--- src/rtl/mem_loader_pkg.sv ---
// mem_loader_pkg: shared types and constants for the data-memory preload loader.
//   state_t    - loader FSM states
//   mem_wr_t   - one preload write (byte address + word)
//   word_fits  - address range check done one bit wider than the address
package mem_loader_pkg;

  localparam int unsigned BYTE_W         = 8;
  localparam int unsigned WORD_W         = 32;
  localparam int unsigned ADDR_W         = 32;
  localparam int unsigned HDR_BYTES      = 2;
  localparam int unsigned BYTES_PER_WORD = 4;
  localparam int unsigned HDR_W          = HDR_BYTES * BYTE_W;
  localparam int unsigned IDX_W          = $clog2(BYTES_PER_WORD);

  typedef enum logic [2:0] {
    IDLE   = 3'd0,
    HDR_HI = 3'd1,
    HDR_LO = 3'd2,
    DATA   = 3'd3,
    DONE   = 3'd4
  } state_t;

  typedef struct packed {
    logic [ADDR_W-1:0] addr;
    logic [WORD_W-1:0] data;
  } mem_wr_t;

  // True when a full word at addr lies inside [0, limit); the extra bit
  // makes an address that wraps past 2^32 count as out of range.
  function automatic logic word_fits(input logic [ADDR_W-1:0] addr,
                                     input logic [ADDR_W:0]   limit);
    logic [ADDR_W:0] word_end;
    word_end = {1'b0, addr} + (ADDR_W+1)'(BYTES_PER_WORD);
    return (word_end <= limit);
  endfunction

endpackage

--- src/rtl/mem_loader_byte_packer.sv ---
// mem_loader_byte_packer: collects stream bytes into big-endian 32-bit words.
//   clk, rst_n    - clock, async active-low reset
//   clear         - synchronous discard of any partially packed word
//   push, byte_in - one byte accepted this cycle
//   word_valid_c  - combinational: this push completes a word
//   word_c        - combinational: the completed word (first byte in [31:24])
module mem_loader_byte_packer
  import mem_loader_pkg::*;
(
  input  logic              clk,
  input  logic              rst_n,
  input  logic              clear,
  input  logic              push,
  input  logic [BYTE_W-1:0] byte_in,
  output logic              word_valid_c,
  output logic [WORD_W-1:0] word_c
);

  // Only the first three bytes need storage; the fourth arrives on byte_in.
  logic [WORD_W-BYTE_W-1:0] shift_q;
  logic [IDX_W-1:0]         idx_q;

  // Shift register and byte index; index wraps naturally after the 4th byte.
  always_ff @(posedge clk or negedge rst_n) begin
    if (!rst_n) begin
      shift_q <= '0;
      idx_q   <= '0;
    end else if (clear) begin
      shift_q <= '0;
      idx_q   <= '0;
    end else if (push) begin
      shift_q <= {shift_q[WORD_W-2*BYTE_W-1:0], byte_in};
      idx_q   <= idx_q + IDX_W'(1);
    end
  end

  assign word_valid_c = push && (idx_q == IDX_W'(BYTES_PER_WORD - 1));
  assign word_c       = {shift_q, byte_in};

endmodule

--- src/rtl/mem_loader.sv ---
// mem_loader: drives the data memory preload port from a byte stream.
// Stream: 2-byte big-endian word count N, then 4N bytes packed big-endian.
//   clk, rst_n          - clock, async active-low reset
//   start               - arms a new load (honoured in IDLE or DONE)
//   in_valid, in_data   - byte stream in; in_ready - byte accepted this cycle
//   ext_data            - word to write
//   ext_data_addr       - word-aligned byte address of ext_data
//   ext_data_en         - one-cycle write strobe
//   cpu_hold            - core stall while a load is armed or running
//   done                - load finished, held until next start
//   err                 - sticky: a word fell outside MEM_BYTES
module mem_loader
  import mem_loader_pkg::*;
#(
  parameter logic [31:0] BASE_ADDR = 32'h0000_0000,
  parameter int unsigned MEM_BYTES = 256,
  parameter int unsigned CNT_W     = 16
) (
  input  logic              clk,
  input  logic              rst_n,
  input  logic              start,
  input  logic              in_valid,
  input  logic [BYTE_W-1:0] in_data,
  output logic              in_ready,
  output logic [WORD_W-1:0] ext_data,
  output logic [ADDR_W-1:0] ext_data_addr,
  output logic              ext_data_en,
  output logic              cpu_hold,
  output logic              done,
  output logic              err
);

  localparam logic [ADDR_W:0] MEM_LIMIT = (ADDR_W+1)'(MEM_BYTES);

  state_t             state_q, state_d;
  logic               armed_q;
  logic [BYTE_W-1:0]  hdr_hi_q, hdr_hi_d;
  logic [CNT_W-1:0]   words_left_q, words_left_d;
  logic               adv_q, adv_d;
  mem_wr_t            wr_q, wr_d;
  logic               wr_en_d;
  logic               in_ready_d, cpu_hold_d, done_d, err_d;

  logic               xfer_c;
  logic               start_ok_c;
  logic               push_c;
  logic               word_valid_c;
  logic [WORD_W-1:0]  word_c;
  logic [HDR_W-1:0]   hdr_full_c;
  logic [CNT_W-1:0]   hdr_count_c;
  logic               loading_c;

  assign xfer_c      = in_valid && in_ready;
  // armed_q keeps a start coincident with reset release from being taken.
  assign start_ok_c  = start && armed_q && ((state_q == IDLE) || (state_q == DONE));
  assign push_c      = xfer_c && (state_q == DATA);
  assign hdr_full_c  = {hdr_hi_q, in_data};
  assign hdr_count_c = CNT_W'(hdr_full_c);

  mem_loader_byte_packer u_packer (
    .clk          (clk),
    .rst_n        (rst_n),
    .clear        (start_ok_c),
    .push         (push_c),
    .byte_in      (in_data),
    .word_valid_c (word_valid_c),
    .word_c       (word_c)
  );

  // State and output registers.
  always_ff @(posedge clk or negedge rst_n) begin
    if (!rst_n) begin
      state_q      <= IDLE;
      armed_q      <= 1'b0;
      hdr_hi_q     <= '0;
      words_left_q <= '0;
      adv_q        <= 1'b0;
      wr_q         <= '{addr: BASE_ADDR, data: '0};
      ext_data_en  <= 1'b0;
      in_ready     <= 1'b0;
      cpu_hold     <= 1'b0;
      done         <= 1'b0;
      err          <= 1'b0;
    end else begin
      state_q      <= state_d;
      armed_q      <= 1'b1;
      hdr_hi_q     <= hdr_hi_d;
      words_left_q <= words_left_d;
      adv_q        <= adv_d;
      wr_q         <= wr_d;
      ext_data_en  <= wr_en_d;
      in_ready     <= in_ready_d;
      cpu_hold     <= cpu_hold_d;
      done         <= done_d;
      err          <= err_d;
    end
  end

  // Next-state logic.
  always_comb begin
    state_d = state_q;
    case (state_q)
      IDLE:    if (start_ok_c) state_d = HDR_HI;
      HDR_HI:  if (xfer_c) state_d = HDR_LO;
      HDR_LO:  if (xfer_c) state_d = (hdr_count_c == '0) ? DONE : DATA;
      DATA:    if (word_valid_c && (words_left_q == CNT_W'(1))) state_d = DONE;
      DONE:    if (start_ok_c) state_d = HDR_HI;
      default: state_d = IDLE;
    endcase
  end

  // Next values of the registered outputs, counters and write payload.
  always_comb begin
    loading_c    = (state_d == HDR_HI) || (state_d == HDR_LO) || (state_d == DATA);
    in_ready_d   = loading_c;
    cpu_hold_d   = loading_c;
    done_d       = (state_d == DONE);
    err_d        = err;
    wr_en_d      = 1'b0;
    wr_d         = wr_q;
    hdr_hi_d     = hdr_hi_q;
    words_left_d = words_left_q;
    adv_d        = 1'b0;

    // Address steps on the edge after each word, written or suppressed.
    if (adv_q) wr_d.addr = wr_q.addr + ADDR_W'(BYTES_PER_WORD);

    if (start_ok_c) begin
      err_d     = 1'b0;
      wr_d.addr = BASE_ADDR;
    end

    if ((state_q == HDR_HI) && xfer_c) hdr_hi_d = in_data;
    if ((state_q == HDR_LO) && xfer_c) words_left_d = hdr_count_c;

    if (word_valid_c) begin
      words_left_d = words_left_q - CNT_W'(1);
      adv_d        = 1'b1;
      wr_d.data    = word_c;
      // Out-of-range words are still consumed to keep the stream framed.
      if (word_fits(wr_q.addr, MEM_LIMIT)) wr_en_d = 1'b1;
      else                                 err_d   = 1'b1;
    end
  end

  assign ext_data      = wr_q.data;
  assign ext_data_addr = wr_q.addr;

endmodule

--- config.mk ---
export PLATFORM = ihp-sg13g2
export DESIGN_NAME = mem_loader
export DESIGN_NICKNAME = d
export VERILOG_FILES = /design/src/rtl/mem_loader_pkg.sv /design/src/rtl/mem_loader_byte_packer.sv /design/src/rtl/mem_loader.sv
export SDC_FILE = /design/constraint.sdc
export NUM_CORES = 1
export LEC_CHECK = 0
export BUFFER_PORTS_ARGS = -buffer_cell sg13g2_buf_1
export CELL_PAD_IN_SITES_DETAIL_PLACEMENT = 0
export CELL_PAD_IN_SITES_GLOBAL_PLACEMENT = 1
export CORE_MARGIN = 22
export CORE_UTILIZATION = 40
export CTS_CLUSTER_DIAMETER = 150
export DETAILED_ROUTE_END_ITERATION = 10
export PLACE_DENSITY = 0.81
export SLEW_MARGIN = 20
export SYNTH_ARGS = -nofsm -noshare
export SYNTH_HDL_FRONTEND = slang
export SYNTH_SLANG_ARGS = --single-unit
export TNS_END_PERCENT = 5
--- constraint.sdc ---
create_clock -name clk -period 1.98 [get_ports clk]
set_input_delay 0.099 -clock clk [delete_from_list [all_inputs] [get_ports clk]]
set_output_delay 0.099 -clock clk [all_outputs]
set_load 0.05 [all_outputs]
==> qor.yml, run 1 <==
violations: "fanout limit"
drtAntennaViolNets: 0
fin_crit_sh: 0.782
critPathLaunchType: "flop"
slew_headroom: 0.750
hold_viol: 0
synthFlopType: "dfrbpq_1"
top_layer: "Metal4"
period_minus_slack_ns: 1.55
die_w_microns: 203
syn_area_per_cell_sq_um: 18.7
path_clk_slew_ns: 0.02
cts_buffer_depth: 3
core_sq_um: 24500
syn_inst: 537
finalSetupViolations: 0
gp_congestion: 0.551
wl_metal4_microns: 220
grt_usage: 0.0634
rr_worst_depth: 6
rr_endpoint: "ext_data[1]$_DFFE_PN0P_"
rsz0062_at_grt: "no"
final_nets: 701
synth_area_sq_um: 10100
n_tap_cell: 0
cellLeakagePower_nw: 848
drc: 0
drt_iter0_drc: 217
dp_hpwl_microns: 14200
cp.arrival_ns: 1.79
cts_buffers: 49
rows: 41
syn2layout_area_growth_pct: 23.0
required_ns: 2.22
finClkSkew_ns: 0.00655
report.final.slew_viol_count: 0
ys_top_cells_by_area: "dfrbpq_1 58%, mux2_1 6.5%, nand2_1 5.4%, o21ai_1 4.2%, nor2_1 3.5%"
io_pins: 81
crit_chain: "nand3b_1, or2_1, buf_1, buf_1, buf_1, mux2_1"
status: "finished with violations"
cp_common_cell: "buf_1"
first_pass_iters: 4
tightest_slew_ns: 0.628
max_freq_mhz: 646
yosysTopAreaCellShare: 0.585
synth.distinct_cells: 32
wl_metal3_microns: 9060
grt_max_degree: 17
cts_root_buf: "buf_8"
antenna_found_initial: 0
metal2Wirelength_microns: 10200
clkSinkCount: 120
n_fill_cell: 1350
cap_violations: 0
r2r-start: "state_q[1]$_DFF_PN0_"
portBuffers: 78
final_area_sq_um: 12400
cts_setup_buffers: 0
postPlaceCellArea_sq_um: 10700
diodes: 0
reg2reg_slack_ns: 0.43
ys_ff_latch: 120
tritoncts: "done"
viasPerCell: 6.15
htreeDepth: 5
final.setup.tns_ns: 0
num_vias: 4277
die_h_microns: 203
grt_pass1_wl_microns: 30300
synth_area_leader_cell: "dfrbpq_1"
drv_fanout: 1
wl_per_cell_microns: 28.1
grt_overflow: 0
synth-seq-area-share: 0.585
routed_wl_microns: 19500
drive_gt1_frac: 0.0820
hold_path.class: "input port to async pin"
critical_path.max_fanout: 8
yosysWarnings: 1
max_stage_delay_ns: 0.24
end_kind: "flop"
first_global_vias: 4516
start_util: 0.409
crit_slowest_cell: "dfrbpq_1"
clk_latency_ns: 0.36
critical_path_class: "flop to flop"
die-area_sq_um: 41000
ir_drop_v: 0.00973
powerDensity_nw_per_um2: 661
-- area by class of cell --
type / count / area (sq um) / area share
inverters: 19 / 103 / 0.00837
clock buffers: 49 / 1500 / 0.122
multi-input cells: 357 / 3710 / 0.300
tie cells: 3 / 21.8 / 0.00176
flip-flops and latches: 120 / 5880 / 0.476
repair buffers: 139 / 1100 / 0.0891
clock inverters: 8 / 43.5 / 0.00352
-- registers in the layout (all words and copies together) (netlist names) --
name	count
ext_data	32
ext_data_addr	30
u_packer.shift_q	24
words_left_q	16
hdr_hi_q	8
state_q	2
u_packer.idx_q	2
adv_q	1
armed_q	1
cpu_hold	1
done	1
err	1
ext_data_en	1
-- worst max-delay path: cells and delay by family (launching register included) --
family | cells | cell delay, ns
buffers and inverters | 3 | 0.58
DFF | 1 | 0.24
muxes | 1 | 0.17
and+or+nand+nor | 2 | 0.43
-- Yosys cell counts, types with 10 or more instances --
master / number
buf_2: 11
nor4_1: 18
nand3_1: 18
xnor2_1: 10
nor2_1: 48
buf_1: 23
a21oi_1: 16
nand4_1: 12
mux2_1: 36
dfrbpq_1: 120
nor3_1: 11
inv_1: 19
xor2_1: 22
nand2_1: 75
o21ai_1: 47
-- kinds of logic (layout without fill, tap and decap cells) --
kind of cell | Yosys count | in the layout | synth area share
XOR/XNOR | 32 | 32 | 0.0462
flip-flops | 120 | 120 | 0.585
other | 2 | 3 | 0.00144
buffers and inverters | 58 | 215 | 0.0449
AO/OA/AOI/OAI | 76 | 76 | 0.0738
multiplexers | 36 | 36 | 0.0650
AND/OR/NAND/NOR | 213 | 213 | 0.184
-- layer usage --
layer | vias up | track usage
Metal1 | 2246 | -
Metal2 | 1983 | 0.152
Metal3 | 48 | 0.106
Metal4 | 0 | 0.000322
Metal5 | - | 0
-- where the power goes --
part | switching [W] | internal (W) | total, W
logic | 0.000437 | 0.000276 | 0.000713
registers | 0.000245 | 0.00386 | 0.00410
clock network | 0.000950 | 0.00240 | 0.00335
total | 0.00163 | 0.00653 | 0.00816
-- metrics by stage --
stage,setup WS (ns),utilization,instances,total power (W),hold slack (ns)
detailed placement,0.457,0.434,629,0.00482,0.282
floorplan,0.522,-,538,0.00457,0.195
global route,0.319,0.503,695,0.00843,0.0566
global placement,0.506,0.434,629,0.00479,0.280
CTS,0.440,0.503,695,0.00819,0.0448
finish,0.432,0.503,695,0.00816,0.0490
-- placed cells by master (no fill, tap or decap) --
cell type	count
nor3_2	1
nor3_1	11
tiehi	1
a22oi_1	5
tielo	2
a21oi_2	1
nor4_1	18
or2_1	5
nor2b_1	5
nand4_1	12
a21oi_1	16
nand2b_1	3
dfrbpq_1	120
mux2_1	36
buf_1	127
buf_2	2
nor4_2	3
or4_1	1
and3_1	3
xor2_1	22
buf_16	16
or3_1	3
o21ai_1	47
nand3_1	18
buf_4	1
nand2_1	75
buf_8	33
inv_1	27
nand3b_1	3
nor2_1	48
and2_1	4
dlygate4sd3_1	9
a221oi_1	7
xnor2_1	10
-- repair_timing --
action / CTS / global route
resized for setup: 0 / 0
hold buffers: 9 / 0
endpoints found under the hold margin: 11 / 0
-- worst max-delay path by stage --
stage,from,end,slack [ns],cells after the start
4_1_cts,state_q[1]$_DFF_PN0_,ext_data[1]$_DFFE_PN0P_,0.44,6
3_3_place_gp,state_q[1]$_DFF_PN0_,ext_data[5]$_DFFE_PN0P_,0.51,6
3_5_place_dp,state_q[1]$_DFF_PN0_,ext_data[5]$_DFFE_PN0P_,0.46,6
5_1_grt,state_q[1]$_DFF_PN0_,ext_data[7]$_DFFE_PN0P_,0.32,6
6_report,state_q[1]$_DFF_PN0_,ext_data[1]$_DFFE_PN0P_,0.43,6
2_1_floorplan,ext_data_addr[8]$_DFFE_PN0P_,ext_data_addr[31]$_DFFE_PN0P_,0.52,6
(Power assumes the default switching activity.)
==> run 2, diff against run 1 <==
Settings changed: ABC_AREA from default to 1, PLACE_DENSITY 0.81 to 0.82.
Clock period 1.98 ns to 1.5 ns, I/O delays scaled along.
==> run 2 against run 1 <==
- sequential power grew 31%
- first-iteration DRC count grew 15%
- combinational power grew 82%
- clock power grew 31%
- the run ends with fanout limit, setup timing unresolved
==> qor.yml, run 2 <==
num_vias: 5135  # +20%
clk_latency_ns: 0.37  # about the same
final.setup.tns_ns: -7.37  # -7.37 ns
grt_pass1_wl_microns: 33800  # +11%
synth.distinct_cells: 28  # -13%
hold_viol: 0  # unchanged
r2r-start: "ext_data_addr[3]$_DFFE_PN0P_"
mostFrequentLayoutCells: "235 x buf_1, 133 x nand2_1, 113 x dfrbpq_1"
drv_fanout: 1  # unchanged
place_inst: 834  # +33%
cap_violations: 0  # unchanged
critical_path.max_fanout: 3  # -5
slew_headroom: 0.892  # +0.142
pre_cts_slack_ns: -0.745  # -1.20 ns
final_nets: 920  # +31%
finClkSkew_ns: 0.0137  # +0.00716 ns
largest_reg_flops: 32  # unchanged
required_ns: 1.74  # -0.48 ns
ys_ff_latch: 120  # unchanged
drtAntennaViolNets: 0  # unchanged
io_pins: 81  # unchanged
yosysTopAreaCellShare: 0.584  # -0.000949
max_stage_delay_ns: 0.21  # -0.03 ns
n_tap_cell: 0  # unchanged
cp.arrival_ns: 2.55  # +0.76 ns
die_w_microns: 203  # about the same
finalSetupViolations: 20  # +20
rows: 41  # unchanged
syn2layout_area_growth_pct: 34.1
total_power_w: 0.0111  # +36%
powerDensity_nw_per_um2: 820  # +24%
synth_common_cells: "137 x nand2_1, 120 x dfrbpq_1, 108 x o21ai_1"
crit_chain: "nand2_2, nor2b_2, nand3_1, nor3_2, nand4_1, nor3_2, nand4_1, nor3_2, nand4_1, nor3_2, nand3_1, buf_1, buf_1, buf_1, buf_1, buf_1, buf_1, nand3_1, o21ai_1"
critPathCapture: "ext_data_addr[29]$_DFFE_PN0P_"
synth_most_common_cell: "nand2_1"
dp_hpwl_microns: 16100  # +13%
synth_area_sq_um: 10100  # +0.16%
max_freq_mhz: 434  # -33%
antenna_found_initial: 0  # unchanged
cts_buffer_depth: 3  # unchanged
tightest_slew_ns: 0.272  # -0.356 ns
drc: 0  # unchanged
wl_per_cell_microns: 23.5  # -16%
die_h_microns: 203  # about the same
synthFlopType: "dfrbpq_1"
start_util: 0.410  # +0.000665
routed_wl_microns: 21500  # +10%
fin_cells: 914  # +32%
grt_overflow: 0  # unchanged
first_global_vias: 5302  # +17%
drive_gt1_frac: 0.112  # +0.0296
yosysWarnings: 1  # unchanged
diodes: 0  # unchanged
report.final.slew_viol_count: 0  # unchanged
htreeDepth: 5  # unchanged
syn_area_per_cell_sq_um: 16.1  # -14%
synth_area_leader_cell: "dfrbpq_1"
cts_buffers: 49  # unchanged
cp_common_cell: "buf_1"
drt_iter0_drc: 249  # +15%
cts_root_buf: "buf_8"
rsz0062_at_grt: "yes"
grt_usage: 0.0697  # +0.00622
portBuffers: 78  # unchanged
status: "finished with violations"
path_clk_slew_ns: 0.03  # about the same
syn_inst: 624  # +16%
fin_ws_ns: -0.806  # -1.24 ns
violations: "fanout limit, setup timing"
final_common_cell: "buf_1"
first_pass_iters: 4  # unchanged
tritoncts: "done"
viasPerCell: 5.62  # -8.7%
cellLeakagePower_nw: 781  # -7.9%
synth-seq-area-share: 0.584  # -0.000949
critical_path_class: "flop to flop"
clkSinkCount: 120  # unchanged
period_minus_slack_ns: 2.31  # +0.757 ns
ys_top_cells_by_area: "dfrbpq_1 58%, nand2_1 9.9%, o21ai_1 9.7%, inv_1 4.1%, nor2_1 2.7%"
rr_worst_depth: 19  # +13
hold_path.class: "input port to flop"
gp_congestion: 0.524  # -4.9%
rr_endpoint: "ext_data_addr[29]$_DFFE_PN0P_"
crit_slowest_cell: "nand4_1"
die-area_sq_um: 41100  # +0.13%
end_kind: "flop"
critPathLaunchType: "flop"
core_sq_um: 24500  # unchanged
fin_crit_sh: 1.54  # +0.755
crit_start: "ext_data_addr[3]$_DFFE_PN0P_"
reg2reg_slack_ns: -0.81  # -1.24 ns
ir_drop_v: 0.0359  # +270%
grt_max_degree: 17  # unchanged
## run 2: cell types whose count changed after synthesis, sizes merged, moves of 5 or more
cell / before / now
o21ai: 47 / 108
a221oi: 7 / 1
or2: 5 / 0
buf: 39 / 24
nor3: 12 / 19
mux2: 36 / 8
nor2: 48 / 39
xor2: 22 / 1
nand2: 75 / 140
nor4: 21 / 8
inv: 19 / 76
## run 2: worst min-delay path by stage
stage	startpoint	to	slack (ns)	cells after the start
2_1_floorplan	rst_n	adv_q$_DFF_PN0_	0.17	0
3_3_place_gp	ext_data[22]$_DFFE_PN0P_	ext_data[22]$_DFFE_PN0P_	0.28	2
3_5_place_dp	u_packer.shift_q[2]$_DFFE_PN0P_	u_packer.shift_q[2]$_DFFE_PN0P_	0.28	2
4_1_cts	in_valid	state_q[0]$_DFF_PN0_	0.01	4
5_1_grt	in_valid	state_q[0]$_DFF_PN0_	0.05	4
6_report	in_valid	state_q[0]$_DFF_PN0_	0.03	4
## run 2: what timing repair did
action / CTS / global route
setup buffers: 8 / 7
setup endpoints to repair: 22 / 48
hold buffers: 8 / 0
gates resized for setup: 10 / 18
endpoints found under the hold margin: 19 / 0
pin swaps: 3 / 6
## run 2: layout make-up
class                   instances  area, sq um
fillers                      1346        11000
inverters                      76          421
clock inverters                 8         43.5
repair buffers                256         1950
flip-flops and latches        120         5890
tie cells                       3         21.8
multi-input cells             402         3670
clock buffers                  49         1500
## run 2: kinds of logic after synthesis
group	synth area share
muxes	0.0144
other	0.00144
and+or+nand+nor	0.206
DFF	0.584
AOI/OAI and AO/OA	0.118
xor gates and xnor gates	0.0173
buffers and inverters	0.0591
## run 2: routing by layer
| metal | track usage | wire [microns] | part of all wire |
|---|---|---|---|
| Metal4 | 0 | 492 | 0.023 |
| Metal2 | 0.179 | 11900 | 0.56 |
| Metal3 | 0.108 | 9030 | 0.42 |
| Metal5 | 0 | 0 | 0 |
## run 2: critical path: cells and delay by family, from the launching register on
| family | cells | cell delay [ns] |
|---|---|---|
| AOI/OAI and AO/OA | 1 | 0.05 |
| buffers and inverters | 6 | 0.42 |
| DFF | 1 | 0.19 |
| and+or+nand+nor | 12 | 1.53 |
## run 2: where the power goes
| group | total (W) | internal, W | switching, W |
|---|---|---|---|
| Clock | 0.00439 | 0.00317 | 0.00122 |
| Sequential | 0.00538 | 0.00513 | 0.000246 |
| Combinational | 0.00130 | 0.000444 | 0.000858 |
## run 2: stage by stage
step | utilization | area (sq um) | hold slack, ns
2_1_floorplan | - | 10100 | 0.172
3_3_place_gp | 0.473 | 11600 | 0.277
3_5_place_dp | 0.473 | 11600 | 0.281
4_1_cts | 0.545 | 13400 | 0.0129
5_1_grt | 0.550 | 13500 | 0.0480
6_report | 0.550 | 13500 | 0.0289
